**config.mk**
```make
export PLATFORM = asap7
export DESIGN_NAME = limb_pipeline
export DESIGN_NICKNAME = d
export VERILOG_FILES = /design/src/rtl/limb_pkg.sv /design/src/rtl/limb_alu.sv /design/src/rtl/limb_pipeline.sv
export SDC_FILE = /design/constraint.sdc
export NUM_CORES = 2
export LEC_CHECK = 0
export ABC_AREA = 1
export BUFFER_PORTS_ARGS = -buffer_cell BUFx4_ASAP7_75t_R
export CAP_MARGIN = 20
export CORE_MARGIN = 1.5
export CORE_UTILIZATION = 30
export CORNER = BC
export DETAILED_ROUTE_END_ITERATION = 8
export PLACE_DENSITY = 0.57
export SETUP_SLACK_MARGIN = 2.0
export SLEW_MARGIN = 5
export SYNTH_ARGS = -nofsm -noshare
export SYNTH_HDL_FRONTEND = slang
export SYNTH_SLANG_ARGS = --single-unit
```
**constraint.sdc**
```tcl
# times in ps, capacitances in fF
create_clock -name clk -period 1650 [get_ports clk]
set_input_delay 82.5 -clock clk [delete_from_list [all_inputs] [get_ports clk]]
set_output_delay 82.5 -clock clk [all_outputs]
set_load 2 [all_outputs]
```
**src/rtl/limb_pkg.sv**
```systemverilog
// Shared encodings for the limb fetch/decode/execute pipeline: ALU opcodes,
// condition codes, bus transfer types and instruction field positions.
package limb_pkg;

  typedef enum logic [3:0] {
    OP_AND, OP_EOR, OP_SUB, OP_RSB, OP_ADD, OP_ADC, OP_SBC, OP_RSC,
    OP_TST, OP_TEQ, OP_CMP, OP_CMN, OP_ORR, OP_MOV, OP_BIC, OP_MVN
  } alu_op_e;

  typedef enum logic [3:0] {
    COND_EQ, COND_NE, COND_CS, COND_CC, COND_MI, COND_PL, COND_VS, COND_VC,
    COND_HI, COND_LS, COND_GE, COND_LT, COND_GT, COND_LE, COND_AL, COND_NV
  } cond_e;

  typedef enum logic [1:0] {
    TRANS_IDLE = 2'b00,
    TRANS_NSEQ = 2'b10,
    TRANS_SEQ  = 2'b11
  } trans_e;

  typedef enum logic [1:0] {SH_LSL, SH_LSR, SH_ASR, SH_ROR} shift_e;

  localparam int F_COND = 28;
  localparam int F_OPC  = 21;
  localparam int F_RN   = 16;
  localparam int F_RD   = 12;
  localparam int F_RS   = 8;
  localparam int F_RM   = 0;
  localparam int F_S    = 20;
  localparam int F_I    = 25;
  localparam int F_L    = 24;

  localparam int FLAG_N = 3;
  localparam int FLAG_Z = 2;
  localparam int FLAG_C = 1;
  localparam int FLAG_V = 0;

  localparam logic [3:0] LINK_REG = 4'd14;
  localparam logic [3:0] PC_REG   = 4'd15;

  function automatic logic cond_pass(input logic [3:0] cond, input logic [3:0] f);
    logic n, z, c, v;
    n = f[FLAG_N];
    z = f[FLAG_Z];
    c = f[FLAG_C];
    v = f[FLAG_V];
    case (cond_e'(cond))
      COND_EQ: return z;
      COND_NE: return !z;
      COND_CS: return c;
      COND_CC: return !c;
      COND_MI: return n;
      COND_PL: return !n;
      COND_VS: return v;
      COND_VC: return !v;
      COND_HI: return c && !z;
      COND_LS: return !c || z;
      COND_GE: return n == v;
      COND_LT: return n != v;
      COND_GT: return !z && (n == v);
      COND_LE: return z || (n != v);
      COND_AL: return 1'b1;
      default: return 1'b0;
    endcase
  endfunction

  function automatic logic is_test_op(input alu_op_e op);
    return op inside {OP_TST, OP_TEQ, OP_CMP, OP_CMN};
  endfunction

  function automatic logic [31:0] ror32(input logic [31:0] v, input logic [4:0] n);
    return (n == 5'd0) ? v : ((v >> n) | (v << (6'd32 - {1'b0, n})));
  endfunction

endpackage

```
**src/rtl/limb_alu.sv**
```systemverilog
// Combinational data-processing ALU: 32-bit wrapping adder plus logical ops,
// producing the result and the NZCV value an S-suffixed instruction would set.
module limb_alu
  import limb_pkg::*;
(
  input  alu_op_e     op,
  input  logic [31:0] a,
  input  logic [31:0] b,
  input  logic        c_in,
  input  logic        v_in,
  input  logic        sh_c,
  output logic [31:0] result,
  output logic [3:0]  nzcv
);

  logic [31:0] x, y, logic_res;
  logic        ci, arith;
  logic [32:0] sum;

  always_comb begin
    x         = a;
    y         = b;
    ci        = 1'b0;
    arith     = 1'b1;
    logic_res = 32'h0;
    case (op)
      OP_SUB, OP_CMP: begin y = ~b; ci = 1'b1; end
      OP_RSB:         begin x = b; y = ~a; ci = 1'b1; end
      OP_ADD, OP_CMN: ci = 1'b0;
      OP_ADC:         ci = c_in;
      OP_SBC:         begin y = ~b; ci = c_in; end
      OP_RSC:         begin x = b; y = ~a; ci = c_in; end
      default:        arith = 1'b0;
    endcase

    case (op)
      OP_AND, OP_TST: logic_res = a & b;
      OP_EOR, OP_TEQ: logic_res = a ^ b;
      OP_ORR:         logic_res = a | b;
      OP_MOV:         logic_res = b;
      OP_BIC:         logic_res = a & ~b;
      OP_MVN:         logic_res = ~b;
      default:        logic_res = 32'h0;
    endcase

    sum    = {1'b0, x} + {1'b0, y} + {32'h0, ci};
    result = arith ? sum[31:0] : logic_res;

    nzcv[FLAG_N] = result[31];
    nzcv[FLAG_Z] = (result == 32'h0);
    nzcv[FLAG_C] = arith ? sum[32] : sh_c;
    // Overflow: operands agree in sign but the result does not.
    nzcv[FLAG_V] = arith ? ((x[31] == y[31]) && (result[31] != x[31])) : v_in;
  end

endmodule

```
**src/rtl/limb_pipeline.sv**
```systemverilog
// Three-stage in-order fetch/decode/execute pipeline for the limb ARMv4-subset
// core; owns PC and NZCV, fetches over the ARM7-style bus, forwards results.
module limb_pipeline
  import limb_pkg::*;
#(
  parameter logic [31:0] RESET_PC = 32'h0
) (
  input  logic        clk,
  input  logic        rst,
  output logic [31:0] addr,
  input  logic [31:0] rdata,
  input  logic        data_valid,
  output logic        write,
  output logic [1:0]  trans,
  output logic [3:0]  rr1_idx,
  output logic [3:0]  rr2_idx,
  output logic [3:0]  rr3_idx,
  input  logic [31:0] rr1,
  input  logic [31:0] rr2,
  input  logic [31:0] rr3,
  output logic        wb_en,
  output logic [3:0]  wb_idx,
  output logic [31:0] wb_data,
  output logic [3:0]  flags
);

  trans_e      trans_q;
  logic [31:0] pc, f_addr;
  logic        f_valid;
  logic        d_valid;
  logic [31:0] d_instr, d_addr;
  logic        e_valid;
  logic [31:0] e_instr, e_addr, e_a, e_b, e_s;

  logic        d_is_mul;
  logic [31:0] op1, op2_reg, op3;

  logic        ex_wb_en, ex_flag_we, ex_redirect;
  logic [3:0]  ex_wb_idx, ex_flags;
  logic [31:0] ex_wb_data, ex_target;

  logic        e_pass, e_is_mul, e_is_dp, e_is_br, e_reg_shift;
  alu_op_e     e_op;
  logic [3:0]  e_rd;
  logic [4:0]  sh_amt;
  logic [31:0] shifter_out, sh_tmp, mul_res, br_target, alu_res;
  logic        sh_c;
  logic [3:0]  alu_nzcv;

  assign addr  = pc;
  assign write = 1'b0;
  // Idle only while reset is held, so the first cycle after release is NSEQ.
  assign trans = rst ? trans_q : TRANS_IDLE;

  // ---------------- decode ----------------
  assign d_is_mul = (d_instr[27:22] == 6'd0) && (d_instr[7:4] == 4'b1001);
  assign rr1_idx  = d_is_mul ? d_instr[F_RD +: 4] : d_instr[F_RN +: 4];
  assign rr2_idx  = d_instr[F_RM +: 4];
  assign rr3_idx  = d_instr[F_RS +: 4];

  function automatic logic [31:0] resolve(
    input logic [3:0]  idx,
    input logic [31:0] rf_val,
    input logic [31:0] pc8,
    input logic        ex_we,
    input logic [3:0]  ex_idx,
    input logic [31:0] ex_val,
    input logic        wbe,
    input logic [3:0]  wbi,
    input logic [31:0] wbv
  );
    if (idx == PC_REG)                 return pc8;
    else if (ex_we && (ex_idx == idx)) return ex_val;
    else if (wbe && (wbi == idx))      return wbv;
    else                               return rf_val;
  endfunction

  always_comb begin
    op1     = resolve(rr1_idx, rr1, d_addr + 32'd8, ex_wb_en, ex_wb_idx, ex_wb_data,
                      wb_en, wb_idx, wb_data);
    op2_reg = resolve(rr2_idx, rr2, d_addr + 32'd8, ex_wb_en, ex_wb_idx, ex_wb_data,
                      wb_en, wb_idx, wb_data);
    op3     = resolve(rr3_idx, rr3, d_addr + 32'd8, ex_wb_en, ex_wb_idx, ex_wb_data,
                      wb_en, wb_idx, wb_data);
  end

  // ---------------- execute ----------------
  assign e_pass      = e_valid && cond_pass(e_instr[F_COND +: 4], flags);
  assign e_is_mul    = (e_instr[27:22] == 6'd0) && (e_instr[7:4] == 4'b1001);
  assign e_is_dp     = (e_instr[27:26] == 2'b00) && !e_is_mul;
  assign e_is_br     = (e_instr[27:25] == 3'b101);
  assign e_reg_shift = !e_instr[F_I] && e_instr[4];
  assign e_op        = alu_op_e'(e_instr[F_OPC +: 4]);
  assign e_rd        = e_instr[F_RD +: 4];
  assign sh_amt      = e_instr[11:7];
  assign sh_tmp      = e_b >> (sh_amt - 5'd1);
  assign mul_res     = (e_b * e_s) + (e_instr[21] ? e_a : 32'h0);
  assign br_target   = e_addr + 32'd8 + {{6{e_instr[23]}}, e_instr[23:0], 2'b00};

  always_comb begin
    shifter_out = e_b;
    sh_c        = flags[FLAG_C];
    if (e_instr[F_I]) begin
      shifter_out = ror32({24'h0, e_instr[7:0]}, {e_instr[11:8], 1'b0});
      sh_c        = (e_instr[11:8] == 4'd0) ? flags[FLAG_C] : shifter_out[31];
    end else begin
      // Zero amounts encode LSR/ASR #32 and RRX.
      case (shift_e'(e_instr[6:5]))
        SH_LSL: begin
          shifter_out = e_b << sh_amt;
          sh_c = (sh_amt == 5'd0) ? flags[FLAG_C] : e_b[6'd32 - {1'b0, sh_amt}];
        end
        SH_LSR: begin
          shifter_out = (sh_amt == 5'd0) ? 32'h0 : (e_b >> sh_amt);
          sh_c        = (sh_amt == 5'd0) ? e_b[31] : sh_tmp[0];
        end
        SH_ASR: begin
          shifter_out = (sh_amt == 5'd0) ? {32{e_b[31]}} : 32'($signed(e_b) >>> sh_amt);
          sh_c        = (sh_amt == 5'd0) ? e_b[31] : sh_tmp[0];
        end
        default: begin
          shifter_out = (sh_amt == 5'd0) ? {flags[FLAG_C], e_b[31:1]} : ror32(e_b, sh_amt);
          sh_c        = (sh_amt == 5'd0) ? e_b[0] : sh_tmp[0];
        end
      endcase
    end
  end

  limb_alu u_alu (
    .op     (e_op),
    .a      (e_a),
    .b      (shifter_out),
    .c_in   (flags[FLAG_C]),
    .v_in   (flags[FLAG_V]),
    .sh_c   (sh_c),
    .result (alu_res),
    .nzcv   (alu_nzcv)
  );

  always_comb begin
    ex_wb_en    = 1'b0;
    ex_wb_idx   = 4'd0;
    ex_wb_data  = 32'h0;
    ex_flag_we  = 1'b0;
    ex_flags    = flags;
    ex_redirect = 1'b0;
    ex_target   = br_target;
    if (e_pass) begin
      if (e_is_br) begin
        ex_redirect = 1'b1;
        if (e_instr[F_L]) begin
          ex_wb_en   = 1'b1;
          ex_wb_idx  = LINK_REG;
          ex_wb_data = e_addr + 32'd4;
        end
      end else if (e_is_mul) begin
        ex_wb_idx  = e_instr[F_RN +: 4];
        ex_wb_data = mul_res;
        ex_wb_en   = (ex_wb_idx != PC_REG);
        ex_flag_we = e_instr[F_S];
        ex_flags   = {mul_res[31], mul_res == 32'h0, flags[FLAG_C], flags[FLAG_V]};
      end else if (e_is_dp && !e_reg_shift) begin
        if ((e_rd == PC_REG) && !is_test_op(e_op)) begin
          ex_redirect = 1'b1;
          ex_target   = alu_res;
        end else begin
          ex_wb_en   = !is_test_op(e_op);
          ex_wb_idx  = e_rd;
          ex_wb_data = alu_res;
          ex_flag_we = e_instr[F_S];
          ex_flags   = alu_nzcv;
        end
      end
    end
  end

  // ---------------- pipeline registers ----------------
  always_ff @(posedge clk or negedge rst) begin
    if (!rst) begin
      pc      <= RESET_PC;
      trans_q <= TRANS_NSEQ;
      f_valid <= 1'b0;
      f_addr  <= 32'h0;
      d_valid <= 1'b0;
      d_instr <= 32'h0;
      d_addr  <= 32'h0;
      e_valid <= 1'b0;
      e_instr <= 32'h0;
      e_addr  <= 32'h0;
      e_a     <= 32'h0;
      e_b     <= 32'h0;
      e_s     <= 32'h0;
      wb_en   <= 1'b0;
      wb_idx  <= 4'd0;
      wb_data <= 32'h0;
      flags   <= 4'h0;
    end else begin
      f_addr  <= pc;
      e_instr <= d_instr;
      e_addr  <= d_addr;
      e_a     <= op1;
      e_b     <= op2_reg;
      e_s     <= op3;
      if (f_valid && data_valid) begin
        d_instr <= rdata;
        d_addr  <= f_addr;
      end
      // A redirect also drops the response to the fetch issued this cycle.
      if (ex_redirect) begin
        pc      <= ex_target;
        trans_q <= TRANS_NSEQ;
        f_valid <= 1'b0;
        d_valid <= 1'b0;
        e_valid <= 1'b0;
      end else begin
        pc      <= pc + 32'd4;
        trans_q <= TRANS_SEQ;
        f_valid <= 1'b1;
        d_valid <= f_valid && data_valid;
        e_valid <= d_valid;
      end
      wb_en <= ex_wb_en;
      if (ex_wb_en) begin
        wb_idx  <= ex_wb_idx;
        wb_data <= ex_wb_data;
      end
      if (ex_flag_we) flags <= ex_flags;
    end
  end

endmodule

```
---- Word-level counts from Yosys, hierarchy flattened ----
Index checks and enable logic that the tools add are counted.
word-level totals
  bits in registers ....................... 334
  bits of input ports ..................... 131
  output and inout bits ................... 88
operators by class
  $add $sub $neg .......................... 11
  multiply operators ...................... 1
  magnitude comparators ................... 1
  eq/ne operators ......................... 52
  shift operators ......................... 7
  mux-type cells .......................... 76
  bitwise logic cells ..................... 11
  reduce and logical (&&, ||, !) cells .... 50
operators with widths
  operator                 number
  $mux W32                 29
  $pmux W32 S6             1
  $or A32 B32 Y32          3
  $pmux W32 S3             1
  $eq A4 B4 Y1 const B     21
  $add A32 B3 Y32 const B  2
  $add A32 B32 Y32         2
  $add A32 B4 Y32 const B  2
  $and A32 B32 Y32         2
  $logic_not A32 Y1        2
  $not A32 Y32             2
  $pmux W32 S2             1
  $mux W4                  10
  $add A32 B32 Y33         1
  $add A33 B1 Y33          1
  $eq A4 B3 Y1 const B     8
  $mul A32 B32 Y32         1
  $shl A32 B5 Y32          1
  $shl A32 B6 Y32          1
  $shl A8 B6 Y32           1
  $shr A32 B5 Y1           1
  $shr A32 B5 Y32          1
  $shr A8 B5 Y32           1
  $sshr A32 B5 Y32         1
  other kinds (37)         113

---- Longest topological paths before layout ----
  word-level depth ........................ 18
  mapped depth ............................ 37

---- By module ----
From an unflattened synthesis, not the netlist that was laid out.
unflattened totals
  cells, all modules ...................... 6984
  area total of the unflattened synthesis .. 765.814 µm²
modules (own cells, without submodules)
  module         instances  cells each  area each (µm²)
  limb_pipeline  1          5736        644.800
  limb_alu       1          1248        121.014

---- Least setup slack after synthesis ----
Ideal clock, no wire load.
  kind .................................... flip-flop to flip-flop
  start ................................... reg e_instr[21]
  end ..................................... reg e_s[31]
  library setup time ...................... 15.1 ps
  arrival time ............................ 774.0 ps
  required time ........................... 1634.9 ps
  path slack .............................. 860.8 ps
  cell stages (with the launch flop) ...... 34
  clock period less this slack ............ 789.2 ps
  cells stage by stage .................... DFFASRHQNx1 > BUFx2 > BUFx2 > BUFx2 > BUFx2 > NOR2x1 > FAx1 > INVx1 > FAx1 > INVx1 > FAx1 > INVx1 > FAx1 > XOR2x2 > XOR2x2 > FAx1 > INVx1 > FAx1 > XOR2x2 > AO21x1 > AO21x1 > AO221x1 > AO21x1 > AOI21x1 > OA21x2 > OAI21x1 > AOI21x1 > OAI21x1 > AO21x1 > XOR2x2 > AOI22x1 > AOI21x1 > NAND2x1 > AOI21x1
between the ends
  word-level cells in the longest chain between the ends .. 13
RTL lines
  element                                                  line                                        source
  from (decl)                                              limb_pipeline.sv:33                         logic [31:0] e_instr, e_addr, e_a, e_b, e_s;
  from (signal assigned)                                   limb_pipeline.sv:199                        e_instr <= d_instr;
  $eq A4 B4 Y1 (tied with other cells)                     limb_pkg.sv:68, limb_alu.sv:26
  $reduce_or A3 Y1 (no line) (tied with other cells)       --
  $pmux W32 S2 (tied with other cells)                     limb_alu.sv:26                              case (op)
  $add A32 B32 Y33 or $logic_and A1 B1 Y1 (tied branches)  limb_alu.sv:46, limb_pipeline.sv:163
  $add A33 B1 Y33 or $mux W4 (tied branches)               limb_alu.sv:46, limb_pipeline.sv:163
  $mux W32 or $mux W4 (tied branches)                      limb_alu.sv:47, limb_pipeline.sv:162
  $mux W32 or $mux W4 (tied branches)                      limb_pipeline.sv:163, limb_pipeline.sv:156
  $mux W32 or $mux W4 (tied branches)                      limb_pipeline.sv:162, limb_pipeline.sv:149
  $mux W32 or $mux W4 (tied branches)                      limb_pipeline.sv:156, limb_pipeline.sv:148
  $mux W32 or $eq A4 B4 Y1 (tied branches)                 limb_pipeline.sv:149, limb_pipeline.sv:73
  $mux W32 or $logic_and A1 B1 Y1 (tied branches)          limb_pipeline.sv:148, limb_pipeline.sv:73
  $mux W32 *                                               limb_pipeline.sv:73                         else if (ex_we && (ex_idx == idx)) return ex_val;
  $mux W32 *                                               limb_pipeline.sv:72                         if (idx == PC_REG) return pc8;
  net op3[31]                                              limb_pipeline.sv:36                         logic [31:0] op1, op2_reg, op3;
  to (signal assigned)                                     limb_pipeline.sv:203                        e_s <= op3;
  to (decl)                                                limb_pipeline.sv:33
The timed path passes the listed nets; every way through them passes the cells marked *.
A chain may end at the register's enable or synchronous reset.

---- Worst setup path in the final report ----
  start ................................... reg e_instr[9]
  end ..................................... reg e_a[28]
between the ends
  word-level cells in the longest chain between the ends .. 18
RTL lines
  element               line                  source
  $sub A6 B5 Y6         limb_pkg.sv:72        return (n == 5'd0) ? v : ((v >> n) | (v << (6'd32 - {1'b0, n})));
  $shl A32 B6 Y32       limb_pkg.sv:72
  $or A32 B32 Y32       limb_pkg.sv:72
  $mux W32              limb_pipeline.sv:122  shifter_out = (sh_amt == 5'd0) ? {flags[FLAG_C], e_b[31:1]} : ror32(e_b, sh_amt);
  $pmux W32 S3          limb_pipeline.sv:108  case (shift_e'(e_instr[6:5]))
  $mux W32 *            limb_pipeline.sv:103  if (e_instr[F_I]) begin
  $not A32 Y32          --
  $pmux W32 S2          limb_alu.sv:26
  [... 3 more ...]      --
  $mux W32 *            limb_pipeline.sv:163  if ((e_rd == PC_REG) && !is_test_op(e_op)) begin
  $mux W32 *            limb_pipeline.sv:162  end else if (e_is_dp && !e_reg_shift) begin
  $mux W32 *            limb_pipeline.sv:156  end else if (e_is_mul) begin
  $mux W32 *            limb_pipeline.sv:149  if (e_is_br) begin
  $mux W32 *            limb_pipeline.sv:148  if (e_pass) begin
  $mux W32 *            limb_pipeline.sv:73
  $mux W32 *            limb_pipeline.sv:72
  net op1[28]           limb_pipeline.sv:36
  to (signal assigned)  limb_pipeline.sv:201  e_a <= op1;
  to (decl)             limb_pipeline.sv:33
Marked as above.

==> summary.md <==
| Metric | Value |
|---|---|
| Post-synthesis xor/xnor area fraction | `7.48%` |
| Number of nets in the layout | `about 8k` |
| Inserted Clock Buffers | `18` |
| Router iterations before antenna repair | `6` |
| Largest net degree at the start of global routing | `between 100 and 150` |
| Simple-gate share of the synthesized area | `~28%` |
| Vias/cell | `8.04` |
| Final Slew Violations | `0` |
| Routed vias | `64.8k` |
| Required @ worst endpoint | `approximately 1700 ps` |
| GPL Wtd Cong | `roughly 0.67` |
| Clock sinks | `between 300 and 400` |
| Post-synthesis compound-gate area fraction | `about 26%` |
| Worst skew pair latency | `~66 ps` |
| Fmax achieved | `1060 MHz` |
| Final WS setup | `approximately 700 ps` |
| Worst-Margin Slew | `between 200 and 300 ps` |
| Final Skew | `9.09 ps` |
| Multi-input gate area | `572 um^2` |
| Crit-path slowest cell | `DFFASRHQNx1` |
| ANT cells | `0` |
| Core Rows | `189` |
| Max Fanout on Critical Path | `30` |
| Clk slew on worst S/H paths | `15 ps` |
| Hold Path Class | `in2async` |
| Yosys cell types | `47` |
| GRT overflow | `0` |
| Seq. cell area | `approximately 130 um^2` |
| DRC Markers | `0` |
| Slowest stage delay, CP | `about 110 ps` |
| Total GRT Usage | `11.0%` |
| Vias in the first global route | `between 50k and 60k` |
| Status | `finished, final reports clean` |
| Hold_buf cts | `0` |
| Area of the mapped netlist | `about 790 um^2` |
| Most used cell, CP | `AO21x1` |
| Chip Width | `between 50 and 60 um` |
| Full die area | `just under 3000 um^2` |
| Post-synth ARST share | `100%` |
| Worst slack, placed | `733 ps` |
| Main combinational cell family by area after synthesis | `simple AND/OR/NAND/NOR gates` |
| Routed wl M4 | `3770 um` |
| Startpoint Class | `flip-flop` |
| Post-synth top flop | `DFFASRHQNx1` |
| DR WL/cell | `about 3.5 um` |
| Synthesized instance count | `7243` |
| Crit. End Element | `flip-flop` |
| Clk buf depth | `3` |
| First-pass GRT wire length | `38700 um` |
| CORE AREA | `2620 um^2` |
| Antenna-violating nets left | `0` |
| Share of cells above drive strength 1 | `between 10% and 20%` |
| Finish-stage setup viols | `0` |
| Total wire length | `~28000 um` |
| Die height | `roughly 54 um` |
| Yosys warns | `1` |
| Period utilization | `57.4%` |
| Area Overhead vs Synth | `4.95%` |
| Initial Utilization | `around 30%` |
| Fillers | `around 13k` |
| Post-synthesis adder-cell area fraction | `between 10% and 20%` |
| CTS resizes | `0` |
| Final min period | `947 ps` |
| RSZ-0062 raised after global routing | `false` |
| R2R Setup Slk | `between 700 and 800 ps` |
| Setup Buffers After CTS | `0` |
| DP HPWL | `~22000 um` |
| Final hold vios | `0` |
| IO Port Bufs | `approximately 220` |
| Iter 0 DRT Violations | `1337` |
| Fin Setup TNS | `0 ps` |
| Max H-tree Level | `1` |
| CTS tree | `done` |
| Path type of the worst setup path | `reg2reg` |
| MaxCap Viol Count | `0` |
| Crit path arrival time | `about 1000 ps` |
| M3 WL | `about 14000 um` |
| FF+latch count, synth | `around 330` |
| I/O Pins | `between 200 and 250` |
| Relative slew margins | `21.0%` |
| Syn_area_per_cell | `around 0.11 um^2` |
| Register area share after synthesis | `approximately 16%` |
| WL M2 | `roughly 9500 um` |
| Root buf cell | `BUFx16f` |
-- path summary, 6_finish.rpt --
path / end / cells after the start / from
worst max-delay path: e_a[28] / 29 / e_instr[9]
worst min-delay path: d_instr[16] / 1 / rst
worst max register to register: e_a[28] / 29 / e_instr[9]
worst min register to register: e_instr[20] / 1 / d_instr[20]
max in group asynchronous: e_instr[11] / 3 / rst
min in group clk: e_instr[20] / 1 / d_instr[20]
-- per-layer routing --
metal  GRT usage, %  up-vias  part of all wire, %
M1                -    21800                    -
M2             24.4    37000                   34
M3             22.8     5442                   49
M4             3.67      552                   13
M5             2.36       13                  3.6
M6                0        2                0.039
M7                0        -                    0
-- final cells by class --
cell class / count / share of cell area, %
tap: 569 / 2.00
tie: 333 / 1.76
clock buffer: 21 / 0.998
inverter: 1377 / 7.31
sequential: 332 / 15.2
timing repair buffer: 289 / 3.46
multi-input combinational: 5131 / 69.0
clock inverter: 11 / 0.225
-- cell usage after synthesis, types with 186 or more instances --
master	n	area [um^2]
AND3x1	186	16.3
XOR2x2	329	52.8
NOR2x1	1148	100
OAI21x1	448	52.3
AOI21x1	454	53.0
AO21x1	590	51.6
OA21x2	216	22.0
BUFx2	352	25.7
NAND2x1	671	58.7
FAx1	433	88.4
DFFASRHQNx1	332	126
AND2x2	253	22.1
INVx1	1365	59.7
-- critical path, delay by kind of cell (launching register included) --
kind	cells	cell delay (ps)
AOI/OAI and AO/OA	13	260
buffers and inverters	6	258
and+or+nand+nor	8	184
DFF	1	105
adders and majority gates	1	47
xor gates and xnor gates	1	16
-- cells by family (layout without fill, tap and decap cells) --
logic type	count (synthesis)	after routing
buffers and inverters	1778	1698
AOI/OAI and AO/OA	1904	1904
other	2	333
DFF	332	332
adders and majority gates	449	449
and+or+nand+nor	2410	2410
xor gates and xnor gates	368	368
-- cell usage in the layout (no fill, tap or decap), types with 253 or more instances in the layout --
| master | n |
|---|---|
| NAND2x1 | 670 |
| FAx1 | 433 |
| OAI21x1 | 448 |
| AO21x1 | 590 |
| INVx1 | 1365 |
| AOI21x1 | 454 |
| AND2x2 | 253 |
| TIEHIx1 | 332 |
| DFFASRHQNx1 | 332 |
| XOR2x2 | 329 |
| NOR2x1 | 1148 |
-- flip-flops by register name, summed over array words and instances, names as in the netlist --
register	cells
e_valid	1
e_s	32
d_addr	32
f_addr	32
wb_data	32
wb_idx	4
e_instr	32
addr	32
flags	4
e_b	32
e_a	32
d_valid	1
d_instr	32
f_valid	1
wb_en	1
e_addr	32
-- metrics by stage --
stage,cell area (um^2),hold slack (ps),cells,util [%]
2_1_floorplan,804,32.5,7574,-
3_3_place_gp,818,33.6,8031,31.3
3_5_place_dp,818,33.6,8031,31.3
4_1_cts,828,21.2,8063,31.7
5_1_grt,828,23.1,8063,31.7
6_report,828,23.8,8063,31.7
Power is left out: the tool's default activity adds up to more than one toggle a clock period on the data nets, which glitch-free logic cannot reach.
